### config.mk
export PLATFORM = asap7
export DESIGN_NAME = alu_arbiter
export DESIGN_NICKNAME = d
export VERILOG_FILES = /design/src/rtl/alu_arbiter.sv
export SDC_FILE = /design/constraint.sdc
export NUM_CORES = 1
export LEC_CHECK = 0
export BUFFER_PORTS_ARGS = -buffer_cell BUFx2_ASAP7_75t_R
export CORE_MARGIN = 1
export CORE_UTILIZATION = 43
export CORNER = BC
export CTS_CLUSTER_DIAMETER = 25
export CTS_CLUSTER_SIZE = 16
export DETAILED_ROUTE_END_ITERATION = 10
export PLACE_DENSITY = 0.84
export SLEW_MARGIN = 15
export SYNTH_ARGS = -nofsm -noshare
export SYNTH_HDL_FRONTEND = slang
export SYNTH_SLANG_ARGS = --single-unit
### constraint.sdc
# times in ps, capacitances in fF
create_clock -name i_clk -period 160 [get_ports i_clk]
set_input_delay 16 -clock i_clk [delete_from_list [all_inputs] [get_ports i_clk]]
set_output_delay 16 -clock i_clk [all_outputs]
set_load 10 [all_outputs]
### src/rtl/alu_arbiter.sv
// Two-requester round-robin front end for a shared combinational 32-bit ALU.
// Each accepted op goes through IDLE -> EXEC -> RESP and is returned with its requester ID.
module alu_arbiter #(
    parameter int DATA_W = 32
) (
    input  logic              i_clk,
    input  logic              i_rst_n,
    input  logic              i_req0_valid,
    input  logic              i_req1_valid,
    output logic              o_req0_ready,
    output logic              o_req1_ready,
    input  logic [DATA_W-1:0] i_req0_x,
    input  logic [DATA_W-1:0] i_req1_x,
    input  logic [DATA_W-1:0] i_req0_y,
    input  logic [DATA_W-1:0] i_req1_y,
    input  logic [3:0]        i_req0_op,
    input  logic [3:0]        i_req1_op,
    output logic [DATA_W-1:0] o_op_x,
    output logic [DATA_W-1:0] o_op_y,
    output logic [3:0]        o_alu_ctrl,
    input  logic [DATA_W-1:0] i_alu_out,
    input  logic [3:0]        i_nzcv,
    output logic              o_rsp_valid,
    input  logic              i_rsp_ready,
    output logic              o_rsp_id,
    output logic [DATA_W-1:0] o_rsp_data,
    output logic [3:0]        o_rsp_nzcv,
    output logic              o_rsp_err
);

    typedef enum logic [1:0] {
        ST_IDLE = 2'd0,
        ST_EXEC = 2'd1,
        ST_RESP = 2'd2
    } state_t;

    state_t            r_state;
    state_t            w_state_next;
    logic              r_last_gnt;
    logic [3:0]        r_op;
    logic [DATA_W-1:0] r_op_x;
    logic [DATA_W-1:0] r_op_y;
    logic              r_rsp_id;
    logic [DATA_W-1:0] r_rsp_data;
    logic [3:0]        r_rsp_nzcv;
    logic              r_rsp_err;
    logic              w_gnt_valid;
    logic              w_gnt_id;
    logic              w_op_legal;

    function automatic logic f_is_onehot(input logic [3:0] v);
        return (v != 4'b0000) && ((v & (v - 4'd1)) == 4'b0000);
    endfunction

    assign w_op_legal = f_is_onehot(r_op);

    // Grant selection: a lone requester wins, a tie goes to the one not served last.
    always_comb begin
        w_gnt_valid = 1'b0;
        w_gnt_id    = 1'b0;
        if (r_state == ST_IDLE) begin
            if (i_req0_valid && i_req1_valid) begin
                w_gnt_valid = 1'b1;
                w_gnt_id    = ~r_last_gnt;
            end else if (i_req0_valid) begin
                w_gnt_valid = 1'b1;
                w_gnt_id    = 1'b0;
            end else if (i_req1_valid) begin
                w_gnt_valid = 1'b1;
                w_gnt_id    = 1'b1;
            end else begin
                w_gnt_valid = 1'b0;
                w_gnt_id    = 1'b0;
            end
        end else begin
            w_gnt_valid = 1'b0;
            w_gnt_id    = 1'b0;
        end
    end

    assign o_req0_ready = w_gnt_valid && (w_gnt_id == 1'b0);
    assign o_req1_ready = w_gnt_valid && (w_gnt_id == 1'b1);

    // Next-state logic and ALU control decode.
    always_comb begin
        w_state_next = r_state;
        o_alu_ctrl   = 4'b0000;
        case (r_state)
            ST_IDLE: begin
                if (w_gnt_valid) begin
                    w_state_next = ST_EXEC;
                end else begin
                    w_state_next = ST_IDLE;
                end
            end
            ST_EXEC: begin
                w_state_next = ST_RESP;
                if (w_op_legal) begin
                    o_alu_ctrl = r_op;
                end else begin
                    o_alu_ctrl = 4'b0000;
                end
            end
            ST_RESP: begin
                if (i_rsp_ready) begin
                    w_state_next = ST_IDLE;
                end else begin
                    w_state_next = ST_RESP;
                end
            end
            default: begin
                w_state_next = ST_IDLE;
            end
        endcase
    end

    // State and round-robin pointer; the pointer moves only on an accepted request.
    always_ff @(posedge i_clk or negedge i_rst_n) begin
        if (!i_rst_n) begin
            r_state    <= ST_IDLE;
            r_last_gnt <= 1'b1;
        end else begin
            r_state <= w_state_next;
            if (w_gnt_valid) begin
                r_last_gnt <= w_gnt_id;
            end
        end
    end

    // Operand latch on accept, result capture at the end of EXEC.
    always_ff @(posedge i_clk or negedge i_rst_n) begin
        if (!i_rst_n) begin
            r_op       <= 4'b0000;
            r_op_x     <= '0;
            r_op_y     <= '0;
            r_rsp_id   <= 1'b0;
            r_rsp_data <= '0;
            r_rsp_nzcv <= 4'b0000;
            r_rsp_err  <= 1'b0;
        end else begin
            case (r_state)
                ST_IDLE: begin
                    if (w_gnt_valid) begin
                        r_rsp_id <= w_gnt_id;
                        r_op_x   <= w_gnt_id ? i_req1_x  : i_req0_x;
                        r_op_y   <= w_gnt_id ? i_req1_y  : i_req0_y;
                        r_op     <= w_gnt_id ? i_req1_op : i_req0_op;
                    end
                end
                ST_EXEC: begin
                    if (w_op_legal) begin
                        r_rsp_data <= i_alu_out;
                        r_rsp_nzcv <= i_nzcv;
                        r_rsp_err  <= 1'b0;
                    end else begin
                        r_rsp_data <= '0;
                        r_rsp_nzcv <= 4'b0000;
                        r_rsp_err  <= 1'b1;
                    end
                end
                default: begin
                    r_rsp_data <= r_rsp_data;
                end
            endcase
        end
    end

    assign o_op_x      = r_op_x;
    assign o_op_y      = r_op_y;
    assign o_rsp_valid = (r_state == ST_RESP);
    assign o_rsp_id    = r_rsp_id;
    assign o_rsp_data  = r_rsp_data;
    assign o_rsp_nzcv  = r_rsp_nzcv;
    assign o_rsp_err   = r_rsp_err;

endmodule
==> results of run 1 <==
[layout make-up]
cell class	instances	area, um2	share of cell area
Clock inverter	1	0.1021	0.0006935
Timing Repair Buffer	743	64.47	0.4381
Inverter	111	4.928	0.03349
Clock buffer	15	1.939	0.01318
Tap cell	94	2.741	0.01862
Tie cell	109	4.768	0.03240
Multi-Input combinational cell	192	26.90	0.1828
Sequential cell	109	41.32	0.2808
[worst min-delay path, delay by kind of cell]
family	cells	cell delay (ps)
buf+inv	2	23
simple gates	1	12
compound gates	1	15
[placed cells by master, fill, tap and decap left out, drive strengths merged]
| cell | n |
|---|---|
| NAND2 | 1 |
| TIEHI | 109 |
| XOR2 | 1 |
| AND3 | 3 |
| AO221 | 68 |
| OA31 | 1 |
| AND4 | 2 |
| AO21 | 3 |
| OA211 | 1 |
| BUF | 758 |
| AO22 | 36 |
| AND2 | 72 |
| OA21 | 1 |
| DFFASRHQN | 109 |
| INV | 112 |
| AOI21 | 1 |
| NOR2 | 2 |
[timing repair]
action	CTS	global route
hold buffers	196	185
endpoints found under the setup margin	111	114
hold endpoints to repair	129	126
pin swaps	28	43
setup buffers	11	18
gates resized for setup	126	118
cloned	20	15
[cells by family after synthesis]
family | share of synthesized area
flip-flops | 0.5784
XOR/XNOR | 0.002245
buffers and inverters | 0.1033
other | 0.0006122
AND/OR/NAND/NOR | 0.09918
AO/OA/AOI/OAI | 0.2163
[metal layers]
metal  vias to the layer above  global-route usage
M7                           -                   0
M6                           0                   0
M5                           0             0.07026
M4                         226             0.06469
M3                        1264              0.2822
M2                        4644              0.2838
M1                        3037                   -
[synth_stat cells]
cell           n  area (um2)
AO22x1        36       4.724
AO21x1         3      0.2624
NOR2x1         1     0.08748
OA31x2         1      0.2187
AND4x1         2      0.2041
BUFx4f         1      0.1166
XOR2x2         1      0.1604
AND2x2        72       6.299
INVx1        110       4.811
NOR2x2         1      0.1458
NAND2x1        1     0.08748
BUFx6f         3      0.4374
AND3x1         3      0.2624
TIEHIx1        1     0.04374
BUFx2         25       1.823
INVx5          1      0.1021
AOI21x1        1      0.1166
AO221x1       68       9.914
DFFASRHQNx1  109       41.32
OA21x2         1      0.1021
BUFx3          1     0.08748
OA211x2        1      0.1166
[final timing paths]
kind / endpoint / depth (start not counted) / from
max: o_alu_ctrl[1] / 5 / r_op[1]
max in group asynchronous: o_op_y[28] / 5 / i_rst_n
min: r_op[0] / 4 / i_req1_op[0]
min in group asynchronous: r_last_gnt / 5 / i_rst_n
max reg2reg: o_rsp_data[1] / 8 / r_op[1]
min reg2reg: o_rsp_err / 1 / o_rsp_err
[flip-flops by register name, summed over array words and instances (netlist names)]
register and cells:
o_op_x 32, o_op_y 32, o_rsp_data 32, o_rsp_nzcv 4, r_op 4, r_state 2, o_rsp_err 1, o_rsp_id 1
r_last_gnt 1
[power groups by stage]
stage	Combinational, mW	Sequential [mW]	Clock [mW]
floorplan	3.44	2.00	0
global placement	4.37	2.01	0
detailed placement	4.39	2.02	0
CTS	5.23	1.98	0.647
global route	6.23	2.05	0.678
finish	6.14	2.03	0.657
[per-stage QoR]
stage | setup WS [ps] | cells | setup TNS [ps]
detailed placement | -14.66 | 922 | -985.9
global placement | -12.77 | 922 | -810.8
CTS | -57.88 | 1165 | -2781
finish | -61.87 | 1374 | -4535
floorplan | -12.18 | 551 | -729.0
global route | -66.52 | 1374 | -4958
==> impl_results.md, run 1 <==
- Outcome: finished, violations left
- Failing checks: negative setup slack
- DPL Wire Length: roughly 1500 um
- Post-route cell area: 147.2 um2
- CTS sink cnt: about 110
- Port Buffers: 285
- Max Used Layer: M5
- Comb pwr share: 0.696
- GRT Overall Usage: 0.1421
- Max incr delay on CP: 47 ps
- Clock latency on the worst-skew pair: approximately 50 ps
- Clock share of power: 0.074
- Seq/Total Area, Yosys: 0.5784
- Starting Density: 0.4380
- CP cell instances: XOR2x2 > AND3x1 > OA31x2 > AND2x4 > BUFx12f
- DR vias: 9,171
- Int Pwr: 4.693 mW
- Peak supply drop: around 18 mV
- Crit path kind: reg -> out
- Residual DRC count: 0
- Syn Area/Cell: 0.1613 um2
- Io pins: 286
- Clock Skews: 3.569 ps
- Ant. Diodes: 0
- Sw Pwr: around 4.1 mW
- Synth-to-Final Area Change: 106.0%
- Max-cap viol count: 0
- DR WL M3: 1816 um
- Placed cell area: 100.5 um2
- Max Slew Vio Count: 0
- Crit-path max FO: 4
- Pwr Total: just under 9 mW
- Clock-pin slew on the worst setup and hold paths: around 23 ps
- Fin crit share: 1.387
- Slew margin rel.: 0.7469
- Finished Core Util: 0.9024
- Final WS setup: -61.87 ps
- Synthesized area: 71.44 um2
- Critical path buffer and inverter count: 1
- Core area: 163.1 um2
- Syn. warnings: 1
- Vias in the first global route: 7,279
- Seq pwr share: 0.230
- Crit. End Element: output pin
- Die ar.: between 200 and 250 um2
- Hold_ws: roughly 1.5 ps
- Cells after Synth: 443
- Register bit total from synthesis: 109
- H-tree depth: 3
- Final Setup Violations: approximately 110
- Crit path DAT: 206 ps
- Nets: 1,452
- Tmin final: 221.9 ps
- Drt wl/cell: 2.609 um
- DRT Pass-1 Iters: 4
- Startpoint Class: flip-flop
- ANT nets after route: 0
- Vias per inst: between 6 and 7
- Yosys cell types: 22
- WP data required: 144 ps
- Reg2Reg Setup Slack: -56 ps
- Largest net degree at the start of global routing: 60
- Clock root buffer: BUFx4
- CP max-delay cell: DFFASRHQNx1
- Share of cells above drive strength 1: 0.6828
- Filler cells: 424
- Worst-margin pin slew: 81.00 ps
- CTS Buf Count: 9
- HP Class: in -> reg
- First-pass GRT wire length: ~4000 um
- Die Wd: about 15 um
- RePlAce Congestion: 0.6038
- Routed WL: between 3000 and 4000 um
- RSZ-0062 raised after global routing: true
- Global route total overflow: 0
- Site row count: 47
- Routed length on M4: 616 um
- WL M2: between 900 and 1000 um
- Initial drt markers: roughly 380
- Chip height: ~15 um
- CTS tree: done
- Switching part of the total: 0.4686
- Leakage: 82.51 nW
- Cell family with the largest share of critical-path delay: flip-flops
- Final hold violation count: 0
- Power Density: approximately 60,000 nW/um2
- Max clock buf depth: 2
- Fmax: 4507 MHz
Power figures use the tool's default switching activity.
==> run 2, diff against run 1 <==
Settings changed: MAX_ROUTING_LAYER set to M5, PLACE_DENSITY 0.84 to 0.89.
==> run 2 against run 1 <==
Against the previous run:
- critical path depth did not move
- total power fell by 6.9%
- highest routed layer unchanged
- critical path type unchanged
- first-iteration DRC count rose by 50%
- clock power fell by 6.8%
- global-route usage rose by 4.4 points
- largest power group unchanged
- the run still ends with negative setup slack unresolved
- cell count rose by 0.66%
- worst setup slack got worse by 6.8 ps
- cell area fell by 2.4%
- die area did not move
- routed wire length fell by 5.0%
- worst hold slack got worse by 0.40 ps
==> impl_results.md, run 2 (same netlist as run 1, synthesis figures left out) <==
- Outcome: finished, violations left (unchanged)
- Failing checks: negative setup slack (unchanged)
- WP data required: 144 ps (about the same)
- Crit-path max FO: 5 (was 4)
- RePlAce Congestion: 0.6705 (was 0.6038)
- Most common cell after layout, fill and taps aside: BUFx2 (unchanged)
- Port Buffers: 285 (unchanged)
- Cell count after placement: 923 (was 922)
- Worst Hold Path EP: o_op_y[18] (was r_op[0])
- Initial drt markers: 563 (was 376)
- Crit. End Element: output pin (unchanged)
- Placed cell area: 100.0 um2 (was 100.5 um2)
- Clock-pin slew on the worst setup and hold paths: 25 ps (was 23 ps)
- Vias per inst: 6.584 (was 6.675)
- Register Area: 41.32 um2 (unchanged)
- Pwr Total: 8.217 mW (was 8.831 mW)
- Post-route cell area: 143.7 um2 (was 147.2 um2)
- Switching part of the total: 0.4924 (was 0.4686)
- DRT Pass-1 Iters: 4 (unchanged)
- Clock root buffer: BUFx4 (unchanged)
- Clock latency on the worst-skew pair: 51 ps (was 50 ps)
- H-tree depth: 3 (unchanged)
- Reg2reg start: r_op[1] (unchanged)
- Comb pwr share: 0.679 (was 0.696)
- Global route total overflow: 0 (unchanged)
- M2 layer usage reported by global route: 0.2919 (was 0.2838)
- Final WS setup: -68.69 ps (was -61.87 ps)
- Power Density: 57,190 nW/um2 (was 60,010 nW/um2)
- M4 Use GR: 0.05993 (was 0.06469)
- Filler cells: 442 (was 424)
- Int Pwr: 4.171 mW (was 4.693 mW)
- R2R depth: 7 (was 8)
- Share of cells above drive strength 1: 0.6850 (was 0.6828)
- Tmin final: 228.7 ps (was 221.9 ps)
- Largest net degree at the start of global routing: 44 (was 60)
- GRT Max-Usage Layer: M3 (was M2)
- DR vias: 9,106 (was 9,171)
- GRT Overall Usage: 0.1861 (was 0.1421)
- Ant. Diodes: 0 (unchanged)
- Io pins: 286 (unchanged)
- Max Slew Vio Count: 0 (unchanged)
- Startpoint Class: flip-flop (unchanged)
- Fmax: 4373 MHz (was 4507 MHz)
- Core area: 163.1 um2 (unchanged)
- Reg2Reg Setup Slack: -48 ps (was -56 ps)
- CTS Buf Count: 9 (unchanged)
- Vias in the first global route: 7,323 (was 7,279)
- CTS tree: done (unchanged)
- Crit Reg-Reg Endpoint: o_rsp_data[14] (was o_rsp_data[1])
- Sw Pwr: 4.047 mW (was 4.138 mW)
- Fin cells: 1,383 (was 1,374)
- Max clock buf depth: 2 (unchanged)
- Final hold violation count: 0 (unchanged)
- Drt wl/cell: 2.462 um (was 2.609 um)
- Final Setup Violations: 114 (unchanged)
- Die ar.: 221.7 um2 (unchanged)
- M3 usage: 0.2925 (was 0.2822)
- Routed WL: 3405 um (was 3585 um)
- Residual DRC count: 0 (unchanged)
- First-pass GRT wire length: 3971 um (was 3934 um)
- Chip height: 14.89 um (unchanged)
- Slew margin rel.: 0.7626 (was 0.7469)
- CTS sink cnt: 109 (unchanged)
- ANT nets after route: 0 (unchanged)
- Hold_ws: 1.107 ps (was 1.503 ps)
- Most frequent cells in the layout: BUFx2, INVx1, DFFASRHQNx1, TIEHIx1, AO221x1 (unchanged)
- Crit path DAT: 213 ps (was 206 ps)
- Site row count: 47 (unchanged)
- DPL Wire Length: 1520 um (was 1463 um)
- Seq pwr share: 0.247 (was 0.230)
- Synth-to-Final Area Change: 101.1% (was 106.0%)
- Fin crit share: 1.429 (was 1.387)
- Peak supply drop: 16.88 mV (was 18.21 mV)
- Multi-input logic area: 27.08 um2 (was 26.90 um2)
- Hold Path Depth: 4 (unchanged)
- Max-cap viol count: 0 (unchanged)
- Die Wd: 14.89 um (unchanged)
- Starting Density: 0.4380 (unchanged)
- RSZ-0062 raised after global routing: true (unchanged)
- Pre-CTS WS: -16.80 ps (was -14.66 ps)
- Leakage: 76.61 nW (was 82.51 nW)
- Worst-margin pin slew: 75.95 ps (was 81.00 ps)
- Clock Skews: 3.897 ps (was 3.569 ps)
- Nets: 1,461 (was 1,452)
- HP Class: in -> reg (unchanged)
- Crit path kind: reg -> out (unchanged)
- Clock share of power: 0.075 (was 0.074)
- Critical hold path startpoint: i_req1_y[18] (was i_req1_op[0])
-- run 2: worst max path at each step --
stage                     startpoint            end  slack [ps]  cells after the start
final                        r_op[1]  o_alu_ctrl[1]         -69                      5
after global routing         r_op[1]  o_alu_ctrl[1]         -73                      5
after CTS                    r_op[0]  o_alu_ctrl[3]         -64                      5
after detailed placement     r_op[1]  o_rsp_data[2]         -17                      5
after global placement       r_op[1]  o_alu_ctrl[3]         -14                      5
after floorplan           r_state[1]     o_op_y[11]         -12                      7
-- run 2: repair_timing --
action                                  in CTS  in global routing
cloned                                      12                  2
setup buffers                               16                  9
hold endpoints to repair                   215                106
endpoints found under the setup margin     111                114
pin swaps                                   56                 13
hold buffers                               194                217
gates resized for setup                    138                 65
-- run 2: per-stage QoR --
stage          TNS, ps    util
4_1_cts          -3196  0.7718
3_5_place_dp    -829.5  0.6132
2_1_floorplan   -729.0       -
6_report         -4082  0.8810
5_1_grt          -4465  0.8810
3_3_place_gp    -677.4  0.6132
-- run 2: layout make-up --
class,instances,area share
clock buffers,11,0.009234
clock inverters,5,0.006190
inverters,111,0.03430
multi-input cells,192,0.1884
flip-flops and latches,109,0.2876
well taps,94,0.01908
tie cells,109,0.03318
repair buffers,752,0.4220
-- run 2: power by group through the flow --
stage	clock network [mW]	registers [mW]	logic, mW
detailed placement	0	2.02	4.36
global placement	0	2.01	4.33
CTS	0.596	1.98	5.07
finish	0.612	2.03	5.58
global route	0.627	2.04	5.66
floorplan	0	2.00	3.44
-- run 2: worst max-delay path, stage by stage, from the launching register on --
cell	delay, ps
DFFASRHQNx1	49
XOR2x2	29
AND3x1	22
OA31x2	28
AND2x4	17
BUFx12f	14
-- run 2: metal layers --
layer	vias up	part of all wire	wire length (um)
M3	1255	0.50	1708
M4	218	0.17	571
M2	4578	0.27	915
M7	-	0	0
M6	0	0	0
M5	0	0.061	209
M1	3055	-	-
==> run 3, diff against run 2 <==
Settings changed: MAX_ROUTING_LAYER M5 to unset.
==> run 3 against run 2 <==
Against the previous run:
- highest routed layer is now M6
- critical path type unchanged
- sequential share of layout area increased by 0.38 points
- flip-flop and latch count stayed put
- the flow still finishes with violations (negative setup slack)
- sequential power about the same
- worst setup slack better by 4.5 ps
- cell count fell by 0.65%
- via count decreased by 0.66%
- clock power barely moved
==> impl_results.md, run 3 (same netlist as run 1, synthesis figures left out) <==
- Clock latency on the worst-skew pair: 50 ps (was 51 ps)
- Initial drt markers: 447 (was 563)
- Clock-pin slew on the worst setup and hold paths: 26 ps (was 25 ps)
- Fin crit share: 1.401 (was 1.429)
- Cell count after placement: 924 (was 923)
- Site row count: 47 (unchanged)
- ANT nets after route: 0 (unchanged)
- Port Buffers: 285 (unchanged)
- Setup TNS: -4042 ps (was -4082 ps)
- Pwr Total: 8.198 mW (was 8.217 mW)
- CP max-delay cell: DFFASRHQNx1 (unchanged)
- Max Slew Vio Count: 0 (unchanged)
- Peak supply drop: 16.54 mV (was 16.88 mV)
- Die Wd: 14.89 um (unchanged)
- Crit. End Element: output pin (unchanged)
- Placed cell area: 100.1 um2 (was 100.0 um2)
- Final WS setup: -64.17 ps (was -68.69 ps)
- Hold_ws: 1.881 ps (was 1.107 ps)
- WL M2: 881 um (was 915 um)
- Vias per inst: 6.584 (about the same)
- Comb pwr share: 0.678 (was 0.679)
- Fmax: 4461 MHz (was 4373 MHz)
- H-tree depth: 3 (unchanged)
- Max incr delay on CP: 50 ps (was 49 ps)
- Clock root buffer: BUFx4 (unchanged)
- DR vias: 9,046 (was 9,106)
- Switching part of the total: 0.4882 (was 0.4924)
- Routed length on M4: 618 um (was 571 um)
- Worst-margin pin slew: 64.01 ps (was 75.95 ps)
- Power Density: 57,820 nW/um2 (was 57,190 nW/um2)
- CTS tree: done (unchanged)
- DPL Wire Length: 1522 um (was 1520 um)
- Leakage: 74.61 nW (was 76.61 nW)
- WP data required: 144 ps (about the same)
- Core area: 163.1 um2 (unchanged)
- Tmin final: 224.2 ps (was 228.7 ps)
- Post-route cell area: 141.8 um2 (was 143.7 um2)
- Drt wl/cell: 2.466 um (was 2.462 um)
- Ant. Diodes: 0 (unchanged)
- Sw Pwr: 4.002 mW (was 4.047 mW)
- Starting Density: 0.4380 (unchanged)
- Outcome: finished, violations left (unchanged)
- CTS sink cnt: 109 (unchanged)
- Startpoint Class: flip-flop (unchanged)
- Global route total overflow: 0 (unchanged)
- Share of cells above drive strength 1: 0.6797 (was 0.6850)
- Largest net degree at the start of global routing: 44 (unchanged)
- Chip height: 14.89 um (unchanged)
- Most common cell after layout, fill and taps aside: BUFx2 (unchanged)
- Pre-CTS WS: -16.88 ps (was -16.80 ps)
- RSZ-0062 raised after global routing: true (unchanged)
- Slew margin rel.: 0.8000 (was 0.7626)
- CTS Buf Count: 9 (unchanged)
- Int Pwr: 4.196 mW (was 4.171 mW)
- Failing checks: negative setup slack (unchanged)
- HP Class: in -> reg (unchanged)
- Max clock buf depth: 2 (unchanged)
- First-pass GRT wire length: 3756 um (was 3971 um)
- Final hold violation count: 0 (unchanged)
- Vias in the first global route: 7,091 (was 7,323)
- Fin cells: 1,374 (was 1,383)
- Crit path kind: reg -> out (unchanged)
- CP cell instances: XOR2x2 > AND3x1 > OA31x2 > AND2x4 > BUFx12f (unchanged)
- Most frequent cells in the layout: BUFx2, INVx1, DFFASRHQNx1, TIEHIx1, AO221x1 (unchanged)
- Synth-to-Final Area Change: 98.47% (was 101.1%)
- RePlAce Congestion: 0.5991 (was 0.6705)
- Die ar.: 221.7 um2 (unchanged)
- DRT Pass-1 Iters: 4 (unchanged)
- Routed WL: 3388 um (was 3405 um)
- Io pins: 286 (unchanged)
- DR WL M3: 1684 um (was 1708 um)
- Max-cap viol count: 0 (unchanged)
- Clock share of power: 0.075 (about the same)
- Clock Skews: 3.309 ps (was 3.897 ps)
- Residual DRC count: 0 (unchanged)
- Nets: 1,452 (was 1,461)
- Seq pwr share: 0.247 (about the same)
- Finished Core Util: 0.8694 (was 0.8810)
- Crit path DAT: 208 ps (was 213 ps)
- GRT Overall Usage: 0.1339 (was 0.1861)
- Final Setup Violations: 116 (was 114)
- Crit-path max FO: 4 (was 5)
## run 3: cell types whose count changed in the layout (fill, tap and decap cells not counted), sizes merged
cell     change
BUF          -7
CKINVDC      -1
INV          -1
## run 3: path summary, 6_finish.rpt
check	startpoint	to	slack, ps	cells past startpoint
setup reg to reg	r_op[0]	o_rsp_data[7]	-47	7
hold / removal	i_req0_x[31]	o_op_x[31]	2	4
setup / recovery	r_op[0]	o_alu_ctrl[1]	-64	5
hold reg to reg	o_rsp_err	o_rsp_err	43	1
min in group asynchronous	i_rst_n	o_op_y[13]	14	5
max in group asynchronous	i_rst_n	o_op_x[0]	116	5
## run 3: layout make-up
cell class              count  area, um2
repair buffers            743      60.45
tie cells                 109      4.768
multi-input cells         192      25.56
fillers                   464      21.30
well taps                  94      2.741
clock inverters             3     0.4957
clock buffers              13      1.531
inverters                 111      4.928
flip-flops and latches    109      41.32
## run 3: layer usage
layer,global-route usage,share of wire
M4,0.06487,0.18
M3,0.2696,0.50
M2,0.2710,0.26
M5,0.05265,0.059
M7,0,0
M6,0,0.00059
## run 3: worst max-delay path, delay by kind of cell (launching register included)
family,cells,cell delay [ps]
compound gates,1,27
xor+xnor,1,29
buf+inv,1,14
flops,1,50
simple gates,2,36
## run 3: power by group through the flow
stage | logic [mW] | clock network [mW] | registers, mW
finish | 5.56 | 0.612 | 2.03
global route | 5.65 | 0.631 | 2.04
CTS | 4.77 | 0.601 | 1.98
detailed placement | 4.37 | 0 | 2.02
global placement | 4.34 | 0 | 2.01
floorplan | 3.44 | 0 | 2.00
## run 3: what timing repair did
item	CTS	global route
hold buffers	192	210
gates cloned	3	12
setup endpoints to repair	111	113
hold endpoints to repair	215	105
resized for setup	70	106
setup buffers	10	12
pin swaps	22	24
